Note: the PDK is modified. The flow below ran on ASAP7 with modified .lib files, in which the cells' delays, pin capacitances and power were randomly rescaled. The results are therefore not those of the original ASAP7. The other PDK files (.lef, .gds, wire RC) are unchanged.

**config.mk**
```make
export PLATFORM = asap7
export DESIGN_NAME = serial_to_parallel_aligner
export DESIGN_NICKNAME = d
export VERILOG_FILES = /design/src/rtl/serial_to_parallel_aligner.sv
export SDC_FILE = /design/constraint.sdc
export NUM_CORES = 1
export LEC_CHECK = 0
export BUFFER_PORTS_ARGS = -buffer_cell BUFx3_ASAP7_75t_R
export CAP_MARGIN = 0
export CORE_MARGIN = 1
export CORE_UTILIZATION = 58
export CORNER = WC
export DETAILED_ROUTE_END_ITERATION = 7
export HOLD_SLACK_MARGIN = 2.0
export PLACE_DENSITY_LB_ADDON = 0.2
export SLEW_MARGIN = 0
export SYNTH_ARGS = -nofsm -noshare
export SYNTH_HDL_FRONTEND = slang
export SYNTH_SLANG_ARGS = --single-unit
export WC_NLDM_LIB_FILES = /design/modified/asap7sc7p5t_AO_RVT_SS_nldm_211120.lib /design/modified/asap7sc7p5t_INVBUF_RVT_SS_nldm_220122.lib /design/modified/asap7sc7p5t_OA_RVT_SS_nldm_211120.lib /design/modified/asap7sc7p5t_SIMPLE_RVT_SS_nldm_211120.lib /design/modified/asap7sc7p5t_SEQ_RVT_SS_nldm_220123.lib
```
**constraint.sdc**
```tcl
# times in ps, capacitances in fF
create_clock -name clk16f -period 327 [get_ports clk16f]
set_clock_uncertainty 20 [all_clocks]
set_input_delay 16.35 -clock clk16f [delete_from_list [all_inputs] [get_ports clk16f]]
set_output_delay 16.35 -clock clk16f [all_outputs]
set_load 0.5 [all_outputs]
```
**src/rtl/serial_to_parallel_aligner.sv**
```systemverilog
// serial_to_parallel_aligner
// Receive-side serial-to-parallel converter on the clk16f bit clock.
// Hunts for the COM symbol in the serial stream (MSB first). It locks byte
// alignment after COM_COUNT consecutive aligned COMs. Once locked it emits
// one byte per WIDTH cycles, with a one-cycle valid strobe for non-COM bytes.
// Optional feature macro: SP_RESYNC_EN. When defined, the link drops back to
// SEARCH after MAX_GAP consecutive non-COM bytes. When undefined, ACTIVE is
// sticky until reset.
module serial_to_parallel_aligner #(
  parameter int unsigned       WIDTH      = 8,
  parameter logic [WIDTH-1:0]  COM_SYMBOL = 8'hBC,
  parameter int unsigned       COM_COUNT  = 4,
  parameter int unsigned       MAX_GAP    = 64
) (
  input  logic             clk16f,
  input  logic             reset_L,
  input  logic             data_in,
  output logic [WIDTH-1:0] data_out,
  output logic             valid_out,
  output logic             active
);

  localparam int unsigned BW = $clog2(WIDTH);
  localparam logic [BW-1:0] LAST_BIT = BW'(WIDTH - 1);
  localparam logic [3:0] COM_TARGET = 4'(COM_COUNT);

  // Reject out-of-range configurations at elaboration time.
  if (COM_COUNT < 2 || COM_COUNT > 15) begin : g_bad_com_count
    $error("COM_COUNT must be in 2..15");
  end
  if (MAX_GAP < 1 || MAX_GAP > 255) begin : g_bad_max_gap
    $error("MAX_GAP must be in 1..255");
  end

  typedef enum logic [1:0] {
    SEARCH = 2'd0,
    ALIGN  = 2'd1,
    ACTIVE = 2'd2
  } state_t;

  state_t           state_q;
  logic [WIDTH-2:0] sr_q;
  logic [WIDTH-1:0] sr_d;
  logic [BW-1:0]    bit_cnt_q;
  logic [3:0]       com_cnt_q;
  logic [WIDTH-1:0] dout_q;
  logic             valid_q;
  logic             active_q;
  logic             is_com;
  logic             byte_edge;
`ifdef SP_RESYNC_EN
  localparam logic [7:0] GAP_TARGET = 8'(MAX_GAP);
  logic [7:0]       gap_cnt_q;
`endif

  // Current window: the shift register plus the bit being sampled this edge.
  always_comb begin
    sr_d      = {sr_q, data_in};
    is_com    = (sr_d == COM_SYMBOL);
    byte_edge = (bit_cnt_q == LAST_BIT);
  end

  // Alignment FSM with registered outputs.
  always_ff @(posedge clk16f) begin
    if (!reset_L) begin
      state_q   <= SEARCH;
      sr_q      <= '0;
      bit_cnt_q <= '0;
      com_cnt_q <= '0;
      dout_q    <= '0;
      valid_q   <= 1'b0;
      active_q  <= 1'b0;
`ifdef SP_RESYNC_EN
      gap_cnt_q <= '0;
`endif
    end else begin
      sr_q    <= sr_d[WIDTH-2:0];
      valid_q <= 1'b0;
      case (state_q)
        SEARCH: begin
          if (is_com) begin
            bit_cnt_q <= '0;
            com_cnt_q <= 4'd1;
            state_q   <= ALIGN;
          end
        end
        ALIGN: begin
          bit_cnt_q <= byte_edge ? '0 : bit_cnt_q + BW'(1);
          if (byte_edge) begin
            if (is_com && (com_cnt_q + 4'd1 == COM_TARGET)) begin
              com_cnt_q <= COM_TARGET;
              active_q  <= 1'b1;
              state_q   <= ACTIVE;
`ifdef SP_RESYNC_EN
              gap_cnt_q <= '0;
`endif
            end else if (is_com) begin
              if (com_cnt_q < COM_TARGET) com_cnt_q <= com_cnt_q + 4'd1;
            end else begin
              com_cnt_q <= '0;
              state_q   <= SEARCH;
            end
          end
        end
        ACTIVE: begin
          // Alignment is frozen here. A COM pattern straddling byte edges is
          // never examined, because only byte-edge windows are looked at.
          bit_cnt_q <= byte_edge ? '0 : bit_cnt_q + BW'(1);
          if (byte_edge) begin
`ifdef SP_RESYNC_EN
            if (!is_com && (gap_cnt_q + 8'd1 == GAP_TARGET)) begin
              gap_cnt_q <= GAP_TARGET;
              com_cnt_q <= '0;
              active_q  <= 1'b0;
              state_q   <= SEARCH;
            end else begin
              gap_cnt_q <= is_com ? '0 : gap_cnt_q + 8'd1;
              dout_q    <= sr_d;
              valid_q   <= !is_com;
            end
`else
            dout_q  <= sr_d;
            valid_q <= !is_com;
`endif
          end
        end
        default: state_q <= SEARCH;
      endcase
    end
  end

  assign data_out  = dout_q;
  assign valid_out = valid_q;
  assign active    = active_q;

endmodule
```
**asap7_excerpts/config.mk**
```make
# Excerpt of asap7/config.mk
# The design's config.mk overrides what is set with ?=.
export DONT_USE_CELLS          = *x1p*_ASAP7* *xp*_ASAP7*
export DONT_USE_CELLS          += SDF* ICG*
export PLACE_DENSITY ?= 0.60
export MIN_ROUTING_LAYER       ?= M2
export MIN_CLK_ROUTING_LAYER   ?= M4
export MAX_ROUTING_LAYER       ?= M7
```
**asap7_excerpts/tech.lef**
```lef
# Excerpt of asap7/lef/asap7_tech_1x_201209.lef
LAYER M2
  TYPE ROUTING ;
  DIRECTION HORIZONTAL ;
  WIDTH 0.018 ;
  PITCH 0.045 0.036 ;
END M2
LAYER M3
  TYPE ROUTING ;
  DIRECTION VERTICAL ;
  PITCH 0.036 ;
  WIDTH 0.018 ;
END M3
LAYER M4
  TYPE ROUTING ;
  DIRECTION HORIZONTAL ;
  PITCH 0.048 ;
  WIDTH 0.024 ;
END M4
LAYER M5
  TYPE ROUTING ;
  DIRECTION VERTICAL ;
  PITCH 0.048 ;
  WIDTH 0.024 ;
END M5
LAYER M6
  TYPE ROUTING ;
  DIRECTION HORIZONTAL ;
  PITCH 0.064 ;
  WIDTH 0.032 ;
END M6
LAYER M7
  TYPE ROUTING ;
  DIRECTION VERTICAL ;
  PITCH 0.064 ;
  WIDTH 0.032 ;
  TYPE ROUTING ;
  DIRECTION VERTICAL ;
END M7
# Excerpt of asap7/lef/asap7sc7p5t_28_R_1x_220121a.lef
SITE asap7sc7p5t
  CLASS CORE ;
  SIZE 0.054 BY 0.270 ;
END asap7sc7p5t
```
**asap7_excerpts/setRC.tcl**
```tcl
# Excerpt of asap7/setRC.tcl
# Resistance in kohm and capacitance in fF, per um of wire. Final timing uses extracted values instead.
set_layer_rc -layer M2 -resistance 4.62311E-02 -capacitance 1.84542E-01
set_layer_rc -layer M3 -resistance 3.63251E-02 -capacitance 1.53955E-01
set_layer_rc -layer M4 -resistance 2.03083E-02 -capacitance 1.89434E-01
set_layer_rc -layer M5 -resistance 1.93005E-02 -capacitance 1.71593E-01
set_layer_rc -layer M6 -resistance 1.18619E-02 -capacitance 1.76146E-01
set_layer_rc -layer M7 -resistance 1.25311E-02 -capacitance 1.47030E-01
set_wire_rc -signal -resistance 3.23151E-02 -capacitance 1.73323E-01
set_wire_rc -clock -resistance 5.13971E-02 -capacitance 1.44549E-01
```
**asap7_excerpts/modified/cells.lib**
```liberty
/* modified .lib: these are not the original PDK's values */
/* An excerpt, not the whole library; the values are the modified ones that the flow read. It holds,
   for a selection of cell families, the type with the most total area after synthesis. Some cells
   of the worst setup path after layout are included. Delay tables are given for some arcs of that
   path, cut to the rows and columns near its slews and loads. Where several tables fit an arc's
   edges, the slowest sets its delay; tables that set no delay on this path are left out. The other
   tables are samples, cut to their first index points. Units and nominal conditions, the same in
   each file, are given once. Everything else is left out. */
/* /design/modified/asap7sc7p5t_AO_RVT_SS_nldm_211120.lib (modified) */
library (asap7sc7p5t_AO_RVT_SS_nldm_211120) {
  delay_model : table_lookup;
  capacitive_load_unit (1,ff);
  leakage_power_unit : "1pW";
  time_unit : "1ps";
  voltage_unit : "1V";
  nom_voltage : 0.63;
  lu_table_template (delay_template_7x7_x1) {
    variable_1 : input_net_transition;
    variable_2 : total_output_net_capacitance;
  }
  cell (AO21x1_ASAP7_75t_R) {
    area : 0.08748;
    leakage_power () {
      value : 973.298;
    }
    pin (Y) {
      direction : output;
      function : "(A1 * A2) + (B)";
      max_capacitance : 46.08;
      timing () {
        related_pin : "A1";
        timing_sense : positive_unate;
        timing_type : combinational;
        cell_rise (delay_template_7x7_x1) {
          index_1 ("5, 10, 20");
          index_2 ("0.72, 1.44, 2.88");
          values ( \
            "23.3039, 28.2628, 37.399", \
            "24.4964, 29.4583, 38.5932", \
            "26.8029, 31.7324, 40.8703" \
          );
        }
      }
    }
    pin (A1) {
      direction : input;
      capacitance : 0.545376;
      rise_capacitance : 0.545376;
      fall_capacitance : 0.537484;
    }
    pin (A2) {
      direction : input;
      capacitance : 0.559947;
      rise_capacitance : 0.559695;
      fall_capacitance : 0.559947;
    }
    pin (B) {
      direction : input;
      capacitance : 0.560889;
      rise_capacitance : 0.556861;
      fall_capacitance : 0.560889;
    }
  }
}
/* /design/modified/asap7sc7p5t_INVBUF_RVT_SS_nldm_220122.lib (modified) */
library (asap7sc7p5t_INVBUF_RVT_SS_nldm_211120) {
  lu_table_template (delay_template_7x7_x1) {
    variable_1 : input_net_transition;
    variable_2 : total_output_net_capacitance;
  }
  power_lut_template (power_template_7x7_x1) {
    variable_1 : input_transition_time;
    variable_2 : total_output_net_capacitance;
  }
  cell (BUFx2_ASAP7_75t_R) {
    area : 0.0729;
    leakage_power () {
      value : 1867.04;
    }
    pin (Y) {
      direction : output;
      function : "A";
      max_capacitance : 92.16;
      timing () {
        related_pin : "A";
        timing_sense : positive_unate;
        timing_type : combinational;
        cell_rise (delay_template_7x7_x1) {
          index_1 ("5, 10, 20");
          index_2 ("1.44, 2.88");
          values ( \
            "12.9358, 15.7435", \
            "13.9412, 16.7616", \
            "15.8454, 18.6403" \
          );
        }
      }
      internal_power () {
        related_pin : "A";
        rise_power (power_template_7x7_x1) {
          index_1 ("5, 10");
          index_2 ("1.44, 2.88, 5.76");
          values ( \
            "0.178014, 0.186122, 0.192468", \
            "0.175553, 0.18339, 0.189803" \
          );
        }
      }
    }
    pin (A) {
      direction : input;
      capacitance : 0.592605;
      rise_capacitance : 0.592605;
      fall_capacitance : 0.592459;
    }
  }
  cell (INVx1_ASAP7_75t_R) {
    area : 0.04374;
    leakage_power () {
      value : 763.731;
    }
    pin (Y) {
      direction : output;
      function : "!A";
      max_capacitance : 46.08;
      timing () {
        related_pin : "A";
        timing_sense : negative_unate;
        timing_type : combinational;
        cell_fall (delay_template_7x7_x1) {
          index_1 ("40, 80, 160");
          index_2 ("0.72, 1.44");
          values ( \
            "15.2685, 20.0035", \
            "20.5909, 27.4167", \
            "27.864, 37.2893" \
          );
        }
      }
    }
    pin (A) {
      direction : input;
      capacitance : 0.474588;
      rise_capacitance : 0.474588;
      fall_capacitance : 0.474052;
    }
  }
}
/* /design/modified/asap7sc7p5t_OA_RVT_SS_nldm_211120.lib (modified) */
library (asap7sc7p5t_OA_RVT_SS_nldm_211120) {
  lu_table_template (delay_template_7x7_x1) {
    variable_1 : input_net_transition;
    variable_2 : total_output_net_capacitance;
  }
  power_lut_template (power_template_7x7_x1) {
    variable_1 : input_transition_time;
    variable_2 : total_output_net_capacitance;
  }
  cell (OA211x2_ASAP7_75t_R) {
    area : 0.11664;
    leakage_power () {
      value : 1952.91;
    }
    pin (Y) {
      direction : output;
      function : "(A1 * B * C) + (A2 * B * C)";
      max_capacitance : 92.16;
      timing () {
        related_pin : "A2";
        timing_sense : positive_unate;
        timing_type : combinational;
        cell_fall (delay_template_7x7_x1) {
          index_1 ("5, 10, 20, 40");
          index_2 ("1.44, 2.88");
          values ( \
            "37.4728, 42.1861", \
            "38.505, 43.2141", \
            "40.3887, 45.0866", \
            "44.8523, 49.5498" \
          );
        }
      }
      timing () {
        related_pin : "B";
        timing_sense : positive_unate;
        timing_type : combinational;
        when : "(A1 * A2 * C)";
        cell_fall (delay_template_7x7_x1) {
          index_1 ("10, 20");
          index_2 ("1.44, 2.88");
          values ( \
            "41.8641, 46.6575", \
            "44.3301, 49.1215" \
          );
        }
      }
      internal_power () {
        related_pin : "C";
        when : "(!A1 * A2 * B)";
        rise_power (power_template_7x7_x1) {
          index_1 ("5, 10, 20");
          index_2 ("1.44, 2.88");
          values ( \
            "0.152856, 0.156862", \
            "0.152138, 0.156155", \
            "0.150872, 0.155208" \
          );
        }
      }
    }
    pin (A1) {
      direction : input;
      capacitance : 0.393691;
      rise_capacitance : 0.391547;
      fall_capacitance : 0.393691;
    }
    pin (A2) {
      direction : input;
      capacitance : 0.418821;
      rise_capacitance : 0.418821;
      fall_capacitance : 0.418429;
    }
    pin (B) {
      direction : input;
      capacitance : 0.3175;
      rise_capacitance : 0.3175;
      fall_capacitance : 0.313143;
    }
    pin (C) {
      direction : input;
      capacitance : 0.326386;
      rise_capacitance : 0.326386;
      fall_capacitance : 0.320394;
    }
  }
  cell (OA33x2_ASAP7_75t_R) {
    area : 0.1458;
    pin (Y) {
      direction : output;
      function : "(A1 * B1) + (A1 * B2) + (A1 * B3) + (A2 * B1) + (A2 * B2) + (A2 * B3) + (A3 * B1) + (A3 * B2) + (A3 * B3)";
      max_capacitance : 92.16;
      timing () {
        related_pin : "A3";
        timing_sense : positive_unate;
        timing_type : combinational;
        when : "(!A1 * !A2 * B1 * B2 * !B3)";
        cell_fall (delay_template_7x7_x1) {
          index_1 ("10, 20, 40");
          index_2 ("1.44, 2.88, 5.76");
          values ( \
            "47.5656, 52.9368, 61.2806", \
            "49.2464, 54.6207, 62.9555", \
            "53.2437, 58.6073, 66.9411" \
          );
        }
      }
    }
    pin (A1) {
      direction : input;
      capacitance : 0.413659;
      rise_capacitance : 0.413658;
      fall_capacitance : 0.413659;
    }
    pin (A2) {
      direction : input;
      capacitance : 0.389136;
      rise_capacitance : 0.389136;
      fall_capacitance : 0.387965;
    }
    pin (A3) {
      direction : input;
      capacitance : 0.44283;
      rise_capacitance : 0.44283;
      fall_capacitance : 0.436622;
    }
    pin (B1) {
      direction : input;
      capacitance : 0.441381;
      rise_capacitance : 0.437579;
      fall_capacitance : 0.441381;
    }
    pin (B2) {
      direction : input;
      capacitance : 0.424218;
      rise_capacitance : 0.421146;
      fall_capacitance : 0.424218;
    }
    pin (B3) {
      direction : input;
      capacitance : 0.472653;
      rise_capacitance : 0.472653;
      fall_capacitance : 0.47236;
    }
  }
}
/* /design/modified/asap7sc7p5t_SIMPLE_RVT_SS_nldm_211120.lib (modified) */
library (asap7sc7p5t_SIMPLE_RVT_SS_nldm_211120) {
  lu_table_template (delay_template_7x7_x1) {
    variable_1 : input_net_transition;
    variable_2 : total_output_net_capacitance;
  }
  cell (AND2x2_ASAP7_75t_R) {
    area : 0.08748;
    leakage_power () {
      value : 2890.83;
    }
    pin (Y) {
      direction : output;
      function : "(A * B)";
      max_capacitance : 92.16;
      timing () {
        related_pin : "A";
        timing_sense : positive_unate;
        timing_type : combinational;
        cell_rise (delay_template_7x7_x1) {
          index_1 ("5, 10");
          index_2 ("1.44, 2.88");
          values ( \
            "15.8657, 19.0469", \
            "16.6652, 19.8449" \
          );
        }
      }
    }
    pin (A) {
      direction : input;
      capacitance : 0.349047;
      rise_capacitance : 0.349047;
      fall_capacitance : 0.34098;
    }
    pin (B) {
      direction : input;
      capacitance : 0.382503;
      rise_capacitance : 0.382113;
      fall_capacitance : 0.382503;
    }
  }
  cell (NAND2x1_ASAP7_75t_R) {
    area : 0.08748;
    leakage_power () {
      value : 1223.88;
    }
    pin (Y) {
      direction : output;
      function : "(!A) + (!B)";
      max_capacitance : 46.08;
      timing () {
        related_pin : "A";
        timing_sense : negative_unate;
        timing_type : combinational;
        cell_rise (delay_template_7x7_x1) {
          index_1 ("5, 10, 20");
          index_2 ("0.72, 1.44, 2.88");
          values ( \
            "13.8885, 18.2924, 26.9145", \
            "15.414, 19.8557, 28.5137", \
            "18.6964, 23.1111, 31.7693" \
          );
        }
      }
    }
    pin (A) {
      direction : input;
      capacitance : 1.05438;
      rise_capacitance : 1.05438;
      fall_capacitance : 1.01736;
    }
    pin (B) {
      direction : input;
      capacitance : 1.05387;
      rise_capacitance : 1.05376;
      fall_capacitance : 1.05387;
    }
  }
  cell (NOR2x1_ASAP7_75t_R) {
    area : 0.08748;
    leakage_power () {
      value : 1595.99;
    }
    pin (Y) {
      direction : output;
      function : "(!A * !B)";
      max_capacitance : 46.08;
      timing () {
        related_pin : "A";
        timing_sense : negative_unate;
        timing_type : combinational;
        cell_rise (delay_template_7x7_x1) {
          index_1 ("5, 10, 20");
          index_2 ("0.72, 1.44");
          values ( \
            "9.34295, 12.4585", \
            "10.4365, 13.5751", \
            "12.3295, 15.4916" \
          );
        }
      }
    }
    pin (A) {
      direction : input;
      capacitance : 0.874391;
      rise_capacitance : 0.849176;
      fall_capacitance : 0.874391;
    }
    pin (B) {
      direction : input;
      capacitance : 0.888758;
      rise_capacitance : 0.888758;
      fall_capacitance : 0.887156;
    }
  }
  cell (OR3x1_ASAP7_75t_R) {
    area : 0.08748;
    leakage_power () {
      value : 1345.95;
    }
    pin (Y) {
      direction : output;
      function : "(A) + (B) + (C)";
      max_capacitance : 46.08;
      timing () {
        related_pin : "B";
        timing_sense : positive_unate;
        timing_type : combinational;
        cell_rise (delay_template_7x7_x1) {
          index_1 ("20, 40, 80, 160");
          index_2 ("2.88, 5.76, 11.52, 23.04");
          values ( \
            "26.4954, 38.9213, 63.6478, 112.964", \
            "30.4922, 42.9284, 67.6425, 116.958", \
            "35.8374, 48.341, 73.0936, 122.406", \
            "43.1314, 55.5967, 80.4107, 129.802" \
          );
        }
      }
    }
    pin (A) {
      direction : input;
      capacitance : 0.538195;
      rise_capacitance : 0.538195;
      fall_capacitance : 0.53747;
    }
    pin (B) {
      direction : input;
      capacitance : 0.500685;
      rise_capacitance : 0.494223;
      fall_capacitance : 0.500685;
    }
    pin (C) {
      direction : input;
      capacitance : 0.501196;
      rise_capacitance : 0.49244;
      fall_capacitance : 0.501196;
    }
  }
}
/* /design/modified/asap7sc7p5t_SEQ_RVT_SS_nldm_220123.lib (modified) */
library (asap7sc7p5t_SEQ_RVT_SS_nldm_220123) {
  lu_table_template (delay_template_7x7) {
    variable_1 : input_net_transition;
    variable_2 : total_output_net_capacitance;
  }
  power_lut_template (passive_power_template_7x1) {
    variable_1 : input_transition_time;
  }
  cell (DFFHQNx1_ASAP7_75t_R) {
    area : 0.2916;
    leakage_power () {
      value : 3557.51;
    }
    pin (QN) {
      direction : output;
      function : "IQN";
      max_capacitance : 46.08;
      timing () {
        related_pin : "CLK";
        timing_sense : non_unate;
        timing_type : rising_edge;
        cell_rise (delay_template_7x7) {
          index_1 ("10, 20, 40");
          index_2 ("2.88, 5.76");
          values ( \
            "51.7871, 63.8183", \
            "53.8793, 65.9154", \
            "57.7541, 69.7879" \
          );
        }
      }
    }
    pin (CLK) {
      direction : input;
      capacitance : 0.527033;
      rise_capacitance : 0.526949;
      fall_capacitance : 0.527033;
      internal_power () {
        when : "(!D * !QN)";
        fall_power (passive_power_template_7x1) {
          index_1 ("5, 10");
          values ( \
            "0.753674, 0.750162" \
          );
        }
      }
    }
    pin (D) {
      direction : input;
      capacitance : 0.619177;
      rise_capacitance : 0.619177;
      fall_capacitance : 0.612015;
    }
    ff (IQN,IQNN) {
      clocked_on : "CLK";
      next_state : "!D";
    }
  }
}
```
Results with the modified .lib:
Word-level counts from Yosys, hierarchy flattened
Cells that the tools add are included.
- flip-flop bits (word level): 26
- input bits: 3
- logic and storage cells: 46
- add/subtract/negate cells: 2
- magnitude comparators: 1
- equality and inequality tests: 9
- multiplexer cells: 14
- bitwise gates (word level): 1
- reductions and logical operators: 12
- operator list (cell ; number):
    two-way mux 4 bit ; 5
    == test 8 bit, second input constant ; 1
    two-way mux 2 bit ; 4
    one-hot mux 4 bit (2 select lines) ; 1
    AND reduction 4 bit ; 2
    two-way mux 3 bit ; 2
    one-hot mux 2 bit (3 select lines) ; 1
    one-hot mux 3 bit (2 select lines) ; 1
    AND reduction 3 bit ; 2
    adder 4 x 1 -> 4 bit, second input constant ; 1
    == test 4 x 3 -> 1 bit, second input constant ; 1
    less-than comparator 4 x 3 -> 1 bit, second input constant ; 1
    inequality test 2 bit, second input constant ; 2
    inequality test 4 bit, second input constant ; 1
    AND reduction 2 bit ; 2
    nonzero test 2 bit ; 2
    adder 3 x 1 -> 3 bit, second input constant ; 1
    == test 3 bit, second input constant ; 1
    inequality test 3 bit, second input constant ; 1
    == test 2 x 1 -> 1 bit, second input constant ; 1
    == test 2 bit, second input constant ; 1
    zero test 2 bit ; 1
    OR reduction 2 bit ; 1
    logical AND 1 bit ; 1
    other kinds (2) ; 2

Logic depth before layout (Yosys ltp)
- depth in word-level cells: 6
- depth in mapped cells: 7
- mapped depth without buffers: 5

Worst setup path after synthesis
No wires, ideal clock.
- kind: register -> register
- start point: reg bit_cnt_q[0]
- end point: reg com_cnt_q[1]
- setup time: 4.0 ps
- arrival time: 243.0 ps
- setup slack: 59.9 ps
- cell stages (with the launch flop): 8
- clock period less this slack: 267.1 ps
- path through: DFFHQNx1 > OR3x1 > BUFx2 > INVx1 > OA33x2 > OA211x2 > OA211x2 > BUFx3
- longest elaborated chain between the ends: 3
- ends and longest elaborated chain (element ; line ; source):
    start: declaration ; 44 ; logic [BW-1:0] bit_cnt_q;
    start signal: assignment ; 88 ; bit_cnt_q <= byte_edge ? '0 : bit_cnt_q + BW'(1);
    start signal: assignment ; 108 ; bit_cnt_q <= byte_edge ? '0 : bit_cnt_q + BW'(1);
    == test 3 bit ; 60 ; byte_edge = (bit_cnt_q == LAST_BIT);
    inequality test 2 bit (no source line) ; n/a ;
    AND reduction 4 bit (no source line) ; n/a ;
    end signal: assignment ; 98 ; if (com_cnt_q < COM_TARGET) com_cnt_q <= com_cnt_q + 4'd1;
    end: declaration ; 45 ; logic [3:0] com_cnt_q;
No other way between the ends.
A chain may end at the register's enable or synchronous reset.

Final worst setup path
Ends and elaborated chain as after synthesis.

Cells and area after synthesis, for the excerpt's cell types
- instances and area (library cell ; number ; area of all instances (µm²)):
    DFFHQNx1 ; 26 ; 7.582
    OA211x2 ; 20 ; 2.333
    BUFx2 ; 20 ; 1.458
    OR3x1 ; 12 ; 1.050
    INVx1 ; 22 ; 0.962
    NAND2x1 ; 9 ; 0.787
    AND2x2 ; 8 ; 0.700
    NOR2x1 ; 6 ; 0.525
    AO21x1 ; 3 ; 0.262
    OA33x2 ; 1 ; 0.146
    other types (10) ; 24 ; 2.245
    total ; 151 ; 18.050

Worst setup path after layout, arc by arc
Extracted parasitics: loads include the wires, and delays are computed at the effective capacitance, not at the whole load.
- kind: register -> register
- clock arrival at the launching flip-flop: 39.9 ps
- arcs (library cell ; arc ; transitions ; input wire delay (ps) ; slew at the input (ps) ; load capacitance (fF) ; arc delay (ps)):
    DFFHQNx1 ; CLK -> QN ; rise -> rise ; 0.0 ; 38.9 ; 4.30 ; 63.3
    OR3x1 ; B -> Y ; rise -> rise ; 0.4 ; 45.9 ; 6.81 ; 47.7
    INVx1 ; A -> Y ; rise -> fall ; 0.6 ; 71.2 ; 1.01 ; 22.0
    OA33x2 ; A3 -> Y ; fall -> fall ; 0.0 ; 23.0 ; 0.86 ; 47.7
    OA211x2 ; B -> Y ; fall -> fall ; 0.1 ; 18.0 ; 0.62 ; 41.1
    OA211x2 ; A2 -> Y ; fall -> fall ; 0.1 ; 15.5 ; 0.67 ; 37.0
- arrival time: 299.9 ps
- data required time: 344.9 ps
- setup slack: 45.0 ps

Results with the modified .lib:
==> impl_metrics.json <==
{
  "sequentialPowerShare": 0.740,
  "num-nets-final": 157,
  "status": "complete, no violations",
  "ys_top_cells_by_count": "DFFHQNx1 (26), INVx1 (22), BUFx2 (20), OA211x2 (20), OR3x1 (12)",
  "dr_total_vias": 1201,
  "m4_length_um": 21,
  "cap_violations": 0,
  "startpoint": "bit_cnt_q[0]",
  "powerDensity_nw_per_um2": 8560,
  "yosysTopAreaCell": "DFFHQNx1",
  "first_pass_iters": 3,
  "routed_wl_um": 271,
  "slew_headroom": 0.727,
  "netlist_area_um2": 18.1,
  "syn_area_per_cell_um2": 0.120,
  "irDropWorstVdd_v": 0.00588,
  "r2r-start": "bit_cnt_q[0]",
  "fin_crit_sh": 0.862,
  "ys_ff_latch": 26,
  "htreeDepth": 1,
  "rows": 20,
  "postCtsSetupBuffers": 0,
  "synth-async-reset-ratio": 0,
  "p_switching_w": 0.0000259,
  "hold_violations": 0,
  "die_w_um": 7.58,
  "crit_required_ps": 345,
  "grt_overflow": 0,
  "path_class": "reg2reg",
  "ys_warn_count": 1,
  "synthesis.nets": 154,
  "cp_top_family": "compound AO/OA/AOI/OAI gates",
  "hpwl_um": 195,
  "drtIter0Drc": 13,
  "fill_cells": 160,
  "critPathBufInv": 1,
  "cp_data_arrival_time_ps": 300,
  "leakagePower_nw": 279,
  "netSwitchingFraction": 0.155,
  "io_buffers": 12,
  "grt_first_pass_wirelength_um": 469,
  "cpPeakStageDelay_ps": 63,
  "cts_made_buffers": 3,
  "p_int_w": 0.000141,
  "worstPathCellList": "OR3x1 > INVx1 > OA33x2 > OA211x2 > OA211x2",
  "synth.distinct_cells": 20,
  "gp_congestion": 0.468,
  "synthTopCellsByArea": "DFFHQNx1 (42%), OA211x2 (13%), BUFx2 (8.1%)",
  "p_comb_frac": 0.025,
  "ys.flop_type": "DFFHQNx1",
  "cts_tree": "built",
  "postPlaceCellArea_um2": 18.8,
  "worstHoldStart": "data_in",
  "rsz0062_at_grt": "false",
  "die-area_um2": 57.4,
  "clkPwrFrac": 0.235,
  "m2Wirelength_um": 101,
  "cpMostUsedCell": "OA211x2",
  "setup_viol": 0,
  "wl_m3_um": 141,
  "fp.dieH_um": 7.58,
  "synth.top_cell.area_share": 0.420,
  "core_um2": 29.7,
  "drc": 0,
  "clock.fmax_ghz": 3.55,
  "grt_pass1_vias": 1129,
  "worst_pin_slew_ps": 87.4,
  "synth_seq_area_share": 0.420,
  "track_usage": 0.0609,
  "hold_path_class": "in2reg",
  "layout-drive-gt1-share": 0.418,
  "synth_most_common_cell": "DFFHQNx1",
  "crit_path_start_kind": "flip-flop",
  "ios": 13,
  "cts_buffer_depth": 2,
  "post_cts_resized": 0,
  "clk_latency_ps": 41,
  "path_clk_slew_ps": 39,
  "holdBufCountCts": 6,
  "critPathMaxFanout": 10,
  "ant_nets": 0,
  "grt_max_degree": 16,
  "synth_cells": 151,
  "clock-root-buffer": "BUFx2",
  "worstSetupEndpointType": "flip-flop",
  "syn_to_final_growth_pct": 8.40,
  "initial_core_util": 0.607,
  "fin_crit_ps": 282,
  "via_per_inst": 6.22,
  "stdcell_area_um2": 19.6,
  "wire_per_inst_um": 1.40,
  "n_antenna_cell": 0,
  "clock_sinks": 26,
  "fin_tns_setup_ps": 0,
  "cpMaxStageDelayCell": "DFFHQNx1",
  "finalMaxSlewViolations": 0
}
-- state kept, by name (all words and copies together) (netlist names) --
register	cells
bit_cnt_q	3
com_cnt_q	4
valid_out	1
active	1
state_q	2
data_out	8
sr_q	7
-- cell type report --
cell class              instances  area (µm²)  area share
inverters                      25        1.14      0.0581
clock buffers                   4       0.335      0.0171
flip-flops and latches         26        7.58       0.387
repair buffers                 19        1.56      0.0797
well taps                      40        1.17      0.0596
multi-input cells              79        7.79       0.398
-- worst paths after layout --
kind	to	slack (ps)	cells after the start
worst min-delay path	sr_q[0]	9	5
worst min register to register	active	28	1
worst max register to register	com_cnt_q[1]	45	5
worst max-delay path	com_cnt_q[1]	45	5
-- worst reg2reg max path: stages, from the launching register on --
cell      delay [ps]
DFFHQNx1          63
OR3x1             48
INVx1             23
OA33x2            48
OA211x2           41
OA211x2           37
-- per-layer routing --
metal  GRT usage  vias to the layer above  part of all wire
M1             -                      492                 -
M7             0                        -                 0
M3         0.129                       60              0.52
M2         0.131                      640              0.37
M5        0.0189                        0             0.026
M4        0.0157                        9             0.077
M6             0                        0                 0
-- logic make-up after synthesis --
family	share of synthesized area
and+or+nand+nor	0.233
buffers and inverters	0.149
DFF	0.420
AOI/OAI and AO/OA	0.199
-- layout by cell type, fill, tap and decap left out, drive strengths merged, types with 4 or more instances in the layout --
cell    Yosys  final
DFFHQN     26     26
AND3        4      4
NOR2        6      6
OA211      20     20
INV        25     25
BUF        21     23
OA21        6      6
OR3        12     12
NAND2       9      9
AND2        8      8
-- power by group through the flow --
stage,logic (W),clock network (W),registers (W)
global route,0.00000438,0.0000419,0.000124
detailed placement,0.00000289,0,0.000129
global placement,0.00000287,0,0.000129
finish,0.00000413,0.0000394,0.000124
CTS,0.00000415,0.0000400,0.000124
floorplan,0.00000231,0,0.000129
-- stage by stage --
stage	total power (W)	instances	hold WS [ps]	util	worst slack [ps]
after detailed placement	0.000132	183	15.1	0.632	50.1
after CTS	0.000168	193	6.70	0.658	45.5
after global routing	0.000170	193	7.07	0.658	36.7
final	0.000168	193	8.92	0.658	45.0
after floorplan	0.000131	151	1.98	-	59.9
after global placement	0.000132	183	15.2	0.632	57.7
Power figures use the tool's default switching activity.
